[config.mk]
export PLATFORM = ihp-sg13g2
export DESIGN_NAME = uart_rx_fsm
export DESIGN_NICKNAME = d
export VERILOG_FILES = /design/src/rtl/uart_rx_fsm.sv
export SDC_FILE = /design/constraint.sdc
export NUM_CORES = 1
export LEC_CHECK = 0
export BUFFER_PORTS_ARGS = -buffer_cell sg13g2_buf_2
export CAP_MARGIN = 20
export CELL_PAD_IN_SITES_DETAIL_PLACEMENT = 2
export CELL_PAD_IN_SITES_GLOBAL_PLACEMENT = 2
export CORE_MARGIN = 20
export CORE_UTILIZATION = 36
export DETAILED_ROUTE_END_ITERATION = 12
export PLACE_DENSITY = 0.8
export RECOVER_POWER = 100
export SLEW_MARGIN = 5
export SYNTH_ARGS = -nofsm -noshare
export SYNTH_HDL_FRONTEND = slang
export SYNTH_SLANG_ARGS = --single-unit
[constraint.sdc]
create_clock -name uart_rx_fsm_clk -period 1.7 [get_ports uart_rx_fsm_clk]
set_input_delay 0.17 -clock uart_rx_fsm_clk [delete_from_list [all_inputs] [get_ports uart_rx_fsm_clk]]
set_output_delay 0.17 -clock uart_rx_fsm_clk [all_outputs]
set_load 0.005 [all_outputs]
[src/rtl/uart_rx_fsm.sv]
// uart_rx_fsm: UART receive control FSM that sequences start/data/parity/stop sampling strobes
module uart_rx_fsm #(
    parameter int DATA_WIDTH = 8
) (
    input  logic       uart_rx_fsm_clk,
    input  logic       uart_rx_fsm_rst,
    input  logic       RX_IN,
    input  logic       PAR_EN,
    input  logic [5:0] Prescale,
    input  logic       strt_glitch,
    input  logic       par_err,
    input  logic       stp_err,
    output logic       dat_samp_en,
    output logic [5:0] edge_cnt,
    output logic [3:0] bit_cnt,
    output logic       strt_chk_en,
    output logic       deser_en,
    output logic       par_chk_en,
    output logic       stp_chk_en,
    output logic       data_valid,
    output logic [1:0] frame_err
);
    typedef enum logic [2:0] {IDLE, START, DATA, PARITY, STOP} state_e;

    state_e     state_q, state_d;
    logic [5:0] edge_cnt_q, edge_cnt_d;
    logic [3:0] bit_cnt_q, bit_cnt_d;
    logic [5:0] prescale_q, prescale_d;
    logic       par_en_q, par_en_d;
    logic       par_flag_q, par_flag_d;
    logic [1:0] frame_err_q, frame_err_d;
    logic [5:0] chk;
    logic       at_chk, at_eval, wrap;

    assign edge_cnt  = edge_cnt_q;
    assign bit_cnt   = bit_cnt_q;
    assign frame_err = frame_err_q;

    // State and frame-context registers; reset aborts any frame in progress
    always_ff @(posedge uart_rx_fsm_clk or negedge uart_rx_fsm_rst) begin
        if (!uart_rx_fsm_rst) begin
            state_q     <= IDLE;
            edge_cnt_q  <= '0;
            bit_cnt_q   <= '0;
            prescale_q  <= 6'd8;
            par_en_q    <= 1'b0;
            par_flag_q  <= 1'b0;
            frame_err_q <= '0;
        end else begin
            state_q     <= state_d;
            edge_cnt_q  <= edge_cnt_d;
            bit_cnt_q   <= bit_cnt_d;
            prescale_q  <= prescale_d;
            par_en_q    <= par_en_d;
            par_flag_q  <= par_flag_d;
            frame_err_q <= frame_err_d;
        end
    end

    // Next state, bit/edge counting and the per-state strobes; checks land at the bit midpoint
    always_comb begin
        state_d     = state_q;
        edge_cnt_d  = edge_cnt_q;
        bit_cnt_d   = bit_cnt_q;
        prescale_d  = prescale_q;
        par_en_d    = par_en_q;
        par_flag_d  = par_flag_q;
        frame_err_d = frame_err_q;
        strt_chk_en = 1'b0;
        deser_en    = 1'b0;
        par_chk_en  = 1'b0;
        stp_chk_en  = 1'b0;
        data_valid  = 1'b0;
        chk         = {1'b0, prescale_q[5:1]} + 6'd2;
        at_chk      = edge_cnt_q == chk;
        at_eval     = edge_cnt_q == chk + 6'd1;
        wrap        = edge_cnt_q == prescale_q - 6'd1;
        dat_samp_en = state_q != IDLE;
        if (state_q != IDLE) begin
            edge_cnt_d = wrap ? 6'd0 : edge_cnt_q + 6'd1;
            bit_cnt_d  = wrap ? bit_cnt_q + 4'd1 : bit_cnt_q;
        end
        case (state_q)
            IDLE: begin
                edge_cnt_d = '0;
                bit_cnt_d  = '0;
                if (!RX_IN) begin
                    state_d    = START;
                    prescale_d = Prescale;
                    par_en_d   = PAR_EN;
                    par_flag_d = 1'b0;
                end
            end
            START: begin
                strt_chk_en = at_chk;
                if (at_eval && strt_glitch) begin
                    state_d    = IDLE;
                    edge_cnt_d = '0;
                    bit_cnt_d  = '0;
                end else if (wrap) begin
                    state_d = DATA;
                end
            end
            DATA: begin
                deser_en = at_chk;
                if (wrap && bit_cnt_q == 4'(DATA_WIDTH)) state_d = par_en_q ? PARITY : STOP;
            end
            PARITY: begin
                par_chk_en = at_chk;
                if (at_eval) par_flag_d = par_err;
                if (wrap) state_d = STOP;
            end
            STOP: begin
                stp_chk_en = at_chk;
                if (at_eval) begin
                    frame_err_d = {par_flag_q, stp_err};
                    data_valid  = !par_flag_q && !stp_err;
                    state_d     = IDLE;
                    edge_cnt_d  = '0;
                    bit_cnt_d   = '0;
                end
            end
            default: state_d = IDLE;
        endcase
    end
endmodule

==> results of run 1 <==
## cell usage in the layout, fill, tap and decap left out, types with 3 or more instances in the layout
cell / n
buf_1: 32
nor2_1: 25
dfrbpq_1: 20
buf_2: 19
nand2_1: 16
o21ai_1: 11
xor2_1: 11
inv_1: 10
xnor2_1: 9
nor2b_1: 9
a21oi_1: 8
nor3_1: 8
mux2_1: 8
nand3_1: 6
or2_1: 5
nand4_1: 5
buf_4: 5
and3_1: 3
nand2b_1: 3
nor4_2: 3
nand3b_1: 3
a22oi_1: 3
dfrbpq_2: 3
## power breakdown
part | switching (mW) | total (mW) | internal (mW)
clock | 0.121 | 0.232 | 0.110
sequential | 0.186 | 1.19 | 1.00
combinational | 0.574 | 1.07 | 0.494
total | 0.882 | 2.49 | 1.61
## critical path: stages (launching register included)
cell      delay, ps
dfrbpq_2        220
buf_2           120
or2_1           160
a21oi_1         120
nor4_2           70
nor4_2          160
and3_2          180
inv_1            30
nor3_1           80
buf_2           100
## cell type report
type	instances	area [um2]
timing repair buffer	52	428.2
inverter	9	48.99
clock inverter	1	5.443
multi-input combinational	151	1611
fill	547	4463
sequential	23	1132
clock buffer	5	72.58
## cell families after synthesis
kind of cell,count (synthesis)
AOI/OAI and AO/OA,28
and+or+nand+nor,95
DFF,23
xor gates and xnor gates,20
buffers and inverters,18
muxes,8
## registers in the layout, summed over array words and instances (netlist names)
register,count
bit_cnt,4
edge_cnt,6
frame_err,2
par_en_q,1
par_flag_q,1
prescale_q,6
state_q,3
## worst min path at each step
stage | cells past startpoint | slack [ps] | endpoint | from
2_1_floorplan | 1 | 240 | prescale_q[3] | Prescale[3]
3_3_place_gp | 1 | 310 | frame_err[0] | frame_err[0]
3_5_place_dp | 2 | 310 | prescale_q[3] | Prescale[3]
4_1_cts | 2 | 110 | prescale_q[3] | Prescale[3]
5_1_grt | 2 | 110 | prescale_q[3] | Prescale[3]
6_report | 2 | 110 | prescale_q[3] | Prescale[3]
## per-stage QoR
step	util [%]	power, mW
finish	42.50	2.489
global route	42.50	2.658
CTS	41.82	2.443
detailed placement	40.79	2.191
global placement	40.79	2.162
floorplan	-	1.940
## what timing repair did
action                                  CTS  global route
pin swaps                                 0             1
setup buffers                             0             3
endpoints found under the setup margin    1             8
resized for setup                         1            12
## routing by layer
| layer | part of all wire [%] | global-route usage (%) | wire length, um | vias to the layer above |
|---|---|---|---|---|
| Metal5 | 0 | 0 | 0 | - |
| Metal4 | 1.3 | 0 | 89 | 0 |
| Metal2 | 59 | 15.35 | 4114 | 698 |
| Metal1 | - | - | - | 772 |
| Metal3 | 40 | 7.884 | 2790 | 15 |
==> metrics.md, run 1 <==
| Metric | Value |
|---|---|
| Rel. slew slack | `90.52%` |
| Clk sink count | `23` |
| Nets@finish | `255` |
| Critical Path RT | `1530 ps` |
| Clock Skews | `6.557 ps` |
| HPWL Detailed | `5332 um` |
| Worst Slack Setup Final | `94.24 ps` |
| Largest family of logic cells by synthesized area | `simple AND/OR/NAND/NOR gates` |
| Yosys warnings | `1` |
| Worst reg2reg path depth | `9` |
| Run status | `complete, no violations` |
| Syn Inst Count | `192` |
| Worst Setup Start Kind | `flop` |
| Mean Syn Cell Area | `15.08 um2` |
| Detailed Route Iter0 Violations | `83` |
| TNS Setup | `0 ps` |
| Die area | `16,820 um2` |
| Power Dens Cells | `754.7 nW/um2` |
| Top cell type by total area after synthesis | `dfrbpq_1` |
| CTS tree | `built` |
| Max-fanout violation count | `0` |
| Simple-Gate Fraction of Synth Area | `29.64%` |
| Clock period minus worst slack | `1606 ps` |
| Vias in the first global route | `1,623` |
| Fmax achieved | `0.6228 GHz` |
| Leak | `283.9 nW` |
| Setup Slack @ Placement | `107.6 ps` |
| Synthesized area | `2896 um2` |
| Count leader, synth | `nor2_1` |
| Setup CP Type | `reg2out` |
| Seq/Total Area, Yosys | `38.91%` |
| RR Endpoint | `state_q[2]` |
| Wirelength, routed | `6993 um` |
| Placeable Area | `7762 um2` |
| DRC | `0` |
| Critical Path Fanout Max | `7` |
| Synth cell count leaders | `nor2_1, dfrbpq_1, nand2_1` |
| Skew-Pair Late Insertion Delay | `190 ps` |
| Grt ovf | `0` |
| Max_cap viols | `0` |
| # H-tree levels | `2` |
| Critical Path Start | `prescale_q[1]` |
| Distinct cell type count after synthesis | `30` |
| Number of buffers on the longest clock path | `2` |
| Placed inst area | `3166 um2` |
| Root Buffer Master | `buf_4` |
| Routed vias | `1,485` |
| Port buffer count | `30` |
| Share of cells above drive strength 1 | `14.52%` |
| Worst hold slack | `114.0 ps` |
| Post-route ant nets | `0` |
| TritonRoute pass-1 iters | `4` |
| Worst vdd ir | `0.008054 V` |
| XOR/XNOR Fraction of Synth Area | `10.03%` |
| #FFs+latches synth | `23` |
| Final Hold Vio Count | `0` |
| Compound-Gate Fraction of Synth Area | `9.771%` |
| Global placer's final weighted congestion | `0.4853` |
| Drt wl/cell | `29.02 um` |
| Final worst path period share | `94.46%` |
| Worst slew pin tran | `237.6 ps` |
| Crit path capture type | `output port` |
| Global-route wire length before repair | `10,790 um` |
| Synthesized Nets | `205` |
| Tap cell count | `0` |
| Max Slew Vio Count | `0` |
| Synthesis-to-finish area growth | `13.91%` |
| Final setup fails | `0` |
| Initial Util | `37.31%` |
| CP endpoint | `data_valid` |
| Synth top area share | `38.91%` |
| Placed Instances | `232` |
| Clock slew at reported path FFs | `40 ps` |
| R2R Setup Slk | `140 ps` |
| Final instance area | `3299 um2` |
| I/O pins | `31` |
| Worst r2r src | `edge_cnt[4]` |
| Main synth FF type | `dfrbpq_1` |
| Num CTS Buffers | `5` |
| Die Width | `129.7 um` |
| Hold WC Path Type | `in2reg` |
| # diodes | `0` |
| Total track usage | `5.555%` |
| Final non-filler cell total | `241` |
| Initial antenna violation count | `0` |
| CTS Hold Buffers Added | `0` |
| Post-synthesis mux area share | `5.013%` |
| Row count | `23` |
| Die Ht | `129.7 um` |
| Top cells by area, synth | `dfrbpq_1, nor2_1, xor2_1, mux2_1, xnor2_1` |
| Post-DR vias/cell | `6.162` |
| Crit path DAT | `1440 ps` |
| Largest net degree at the start of global routing | `9` |
No activity file was read; power rests on OpenSTA's default activity.
==> run 2, diff against run 1 <==
--- a/config.mk
+++ b/config.mk
@@ -12,6 +12,7 @@
 export CORE_MARGIN = 20
 export CORE_UTILIZATION = 36
 export DETAILED_ROUTE_END_ITERATION = 12
+export MAX_ROUTING_LAYER = Metal4
 export PLACE_DENSITY = 0.8
 export RECOVER_POWER = 100
 export SLEW_MARGIN = 5
==> run 2 against run 1 <==
  * Power fell by 0.11%
  * Clock skew rose by 1.4 ps
  * First-iteration DRC count fell by 18%
  * Critical path depth is the same
  * Sequential share of layout area about the same
  * Clock power hardly changed
  * Critical endpoint unchanged
==> metrics.md, run 2 (synthesized netlist as in run 1, its figures left out) <==
| Metric | Value |
|---|---|
| Share of cells above drive strength 1 | `16.25% (+1.7 points)` |
| I/O pins | `31 (unchanged)` |
| Skew-Pair Late Insertion Delay | `200 ps (about the same)` |
| Run status | `complete, no violations` |
| Critical Path RT | `1530 ps (about the same)` |
| Die Ht | `129.7 um (unchanged)` |
| Most common cell after layout, fill and taps aside | `buf_1` |
| # diodes | `0 (unchanged)` |
| Largest net degree at the start of global routing | `9 (unchanged)` |
| Synthesis-to-finish area growth | `14.10%` |
| Total power | `2.487 mW (-0.11%)` |
| # H-tree levels | `2 (unchanged)` |
| CTS Hold Buffers Added | `0 (unchanged)` |
| Wirelength, routed | `6917 um (-1.1%)` |
| Global-route wire length before repair | `10,800 um (+0.14%)` |
| Setup CP Type | `reg2out` |
| Final non-filler cell total | `240 (-0.41%)` |
| Placed inst area | `3166 um2 (unchanged)` |
| Num CTS Buffers | `5 (unchanged)` |
| Worst vdd ir | `0.01115 V (+38%)` |
| Worst slew pin tran | `241.1 ps (+3.410 ps)` |
| Port buffer count | `30 (unchanged)` |
| Clock period minus worst slack | `1605 ps (-0.3945 ps)` |
| Global placer's final weighted congestion | `0.5969 (+23%)` |
| Clk sink count | `23 (unchanged)` |
| Number of buffers on the longest clock path | `2 (unchanged)` |
| HPWL Detailed | `5332 um (unchanged)` |
| Max_cap viols | `0 (unchanged)` |
| Initial antenna violation count | `0 (unchanged)` |
| Crit path capture type | `output port` |
| Clock slew at reported path FFs | `40 ps (about the same)` |
| Post-DR vias/cell | `6.058 (-1.7%)` |
| Detailed Route Iter0 Violations | `68 (-18%)` |
| Final setup fails | `0 (unchanged)` |
| Worst Setup Start Kind | `flop` |
| Drt wl/cell | `28.82 um (-0.67%)` |
| Post-route ant nets | `0 (unchanged)` |
| Root Buffer Master | `buf_4` |
| Grt ovf | `0 (unchanged)` |
| Highest-count cells in the layout ignoring fill and taps | `buf_1, nor2_1, buf_2` |
| Clock Skews | `7.964 ps (+1.407 ps)` |
| Hold WC Path Type | `in2reg` |
| Die Width | `129.7 um (unchanged)` |
| Vias in the first global route | `1,619 (-0.25%)` |
| Final Hold Vio Count | `0 (unchanged)` |
| TritonRoute pass-1 iters | `4 (unchanged)` |
| Row count | `23 (unchanged)` |
| Max Slew Vio Count | `0 (unchanged)` |
| Final instance area | `3304 um2 (+0.16%)` |
| Leak | `283.5 nW (-0.17%)` |
| Final worst path period share | `94.43% (about the same)` |
| Initial Util | `37.31% (unchanged)` |
| Placed Instances | `232 (unchanged)` |
| Rel. slew slack | `90.39% (-0.14 points)` |
| Nets@finish | `254 (-0.39%)` |
| Die area | `16,820 um2 (unchanged)` |
| Max-fanout violation count | `0 (unchanged)` |
| Crit path DAT | `1440 ps (about the same)` |
| Critical Path Fanout Max | `7 (unchanged)` |
| Tap cell count | `0 (unchanged)` |
| DRC | `0 (unchanged)` |
| Total track usage | `7.769% (+2.2 points)` |
| Placeable Area | `7762 um2 (unchanged)` |
| Routed vias | `1,454 (-2.1%)` |
| CTS tree | `built` |
| Power Dens Cells | `752.6 nW/um2 (-0.28%)` |
| Fmax achieved | `0.6229 GHz (about the same)` |
run 2: path summary, 6_finish.rpt:
path                                 startpoint            end  slack, ps  cells after the start
worst max register to register    prescale_q[0]     state_q[2]        160                      8
worst min-delay path                Prescale[3]  prescale_q[3]        110                      2
worst max-delay path              prescale_q[1]     data_valid         90                      9
max in group asynchronous       uart_rx_fsm_rst  prescale_q[2]       1000                      3
worst min register to register     frame_err[1]   frame_err[1]        320                      1
min in group asynchronous       uart_rx_fsm_rst     bit_cnt[1]        250                      1
run 2: where the power goes:
group	internal [mW]	total [mW]	switching [mW]
registers	1.01	1.19	0.183
logic	0.500	1.06	0.564
clock network	0.110	0.234	0.124
total	1.62	2.49	0.871
run 2: area by class of cell:
cell class,instances,area [um2]
clock buffers,5,72.58
clock inverters,1,5.443
fillers,548,4458
inverters,9,48.99
multi-input cells,151,1611
flip-flops and latches,23,1134
repair buffers,51,431.8
run 2: worst max-delay path: stages (launching register included):
cell	delay, ps
dfrbpq_2	220
buf_2	120
or2_1	160
a21oi_1	110
nor4_2	70
nor4_2	160
and3_2	200
inv_1	40
nor3_1	80
buf_2	100
run 2: repair_timing:
item,in CTS,in global routing
setup endpoints to repair,1,8
setup buffers,0,2
pin swaps,0,1
gates resized for setup,1,12
run 2: through the flow:
stage	hold slack (ps)	util [%]	TNS, ps	setup WS [ps]
after global routing	104.6	42.57	-35.97	-32.42
after detailed placement	306.9	40.79	0	107.6
after CTS	111.7	41.82	0	4.500
after global placement	308.9	40.79	0	166.1
final	113.5	42.57	0	94.63
after floorplan	242.2	-	0	343.9
run 2: metal layers:
metal	global-route usage [%]	vias to the layer above	part of all wire (%)	routed length [um]
Metal2	15.47	669	59	4050
Metal5	-	-	0	0
Metal3	7.822	12	40	2778
Metal4	0	0	1.3	88
Metal1	-	773	-	-
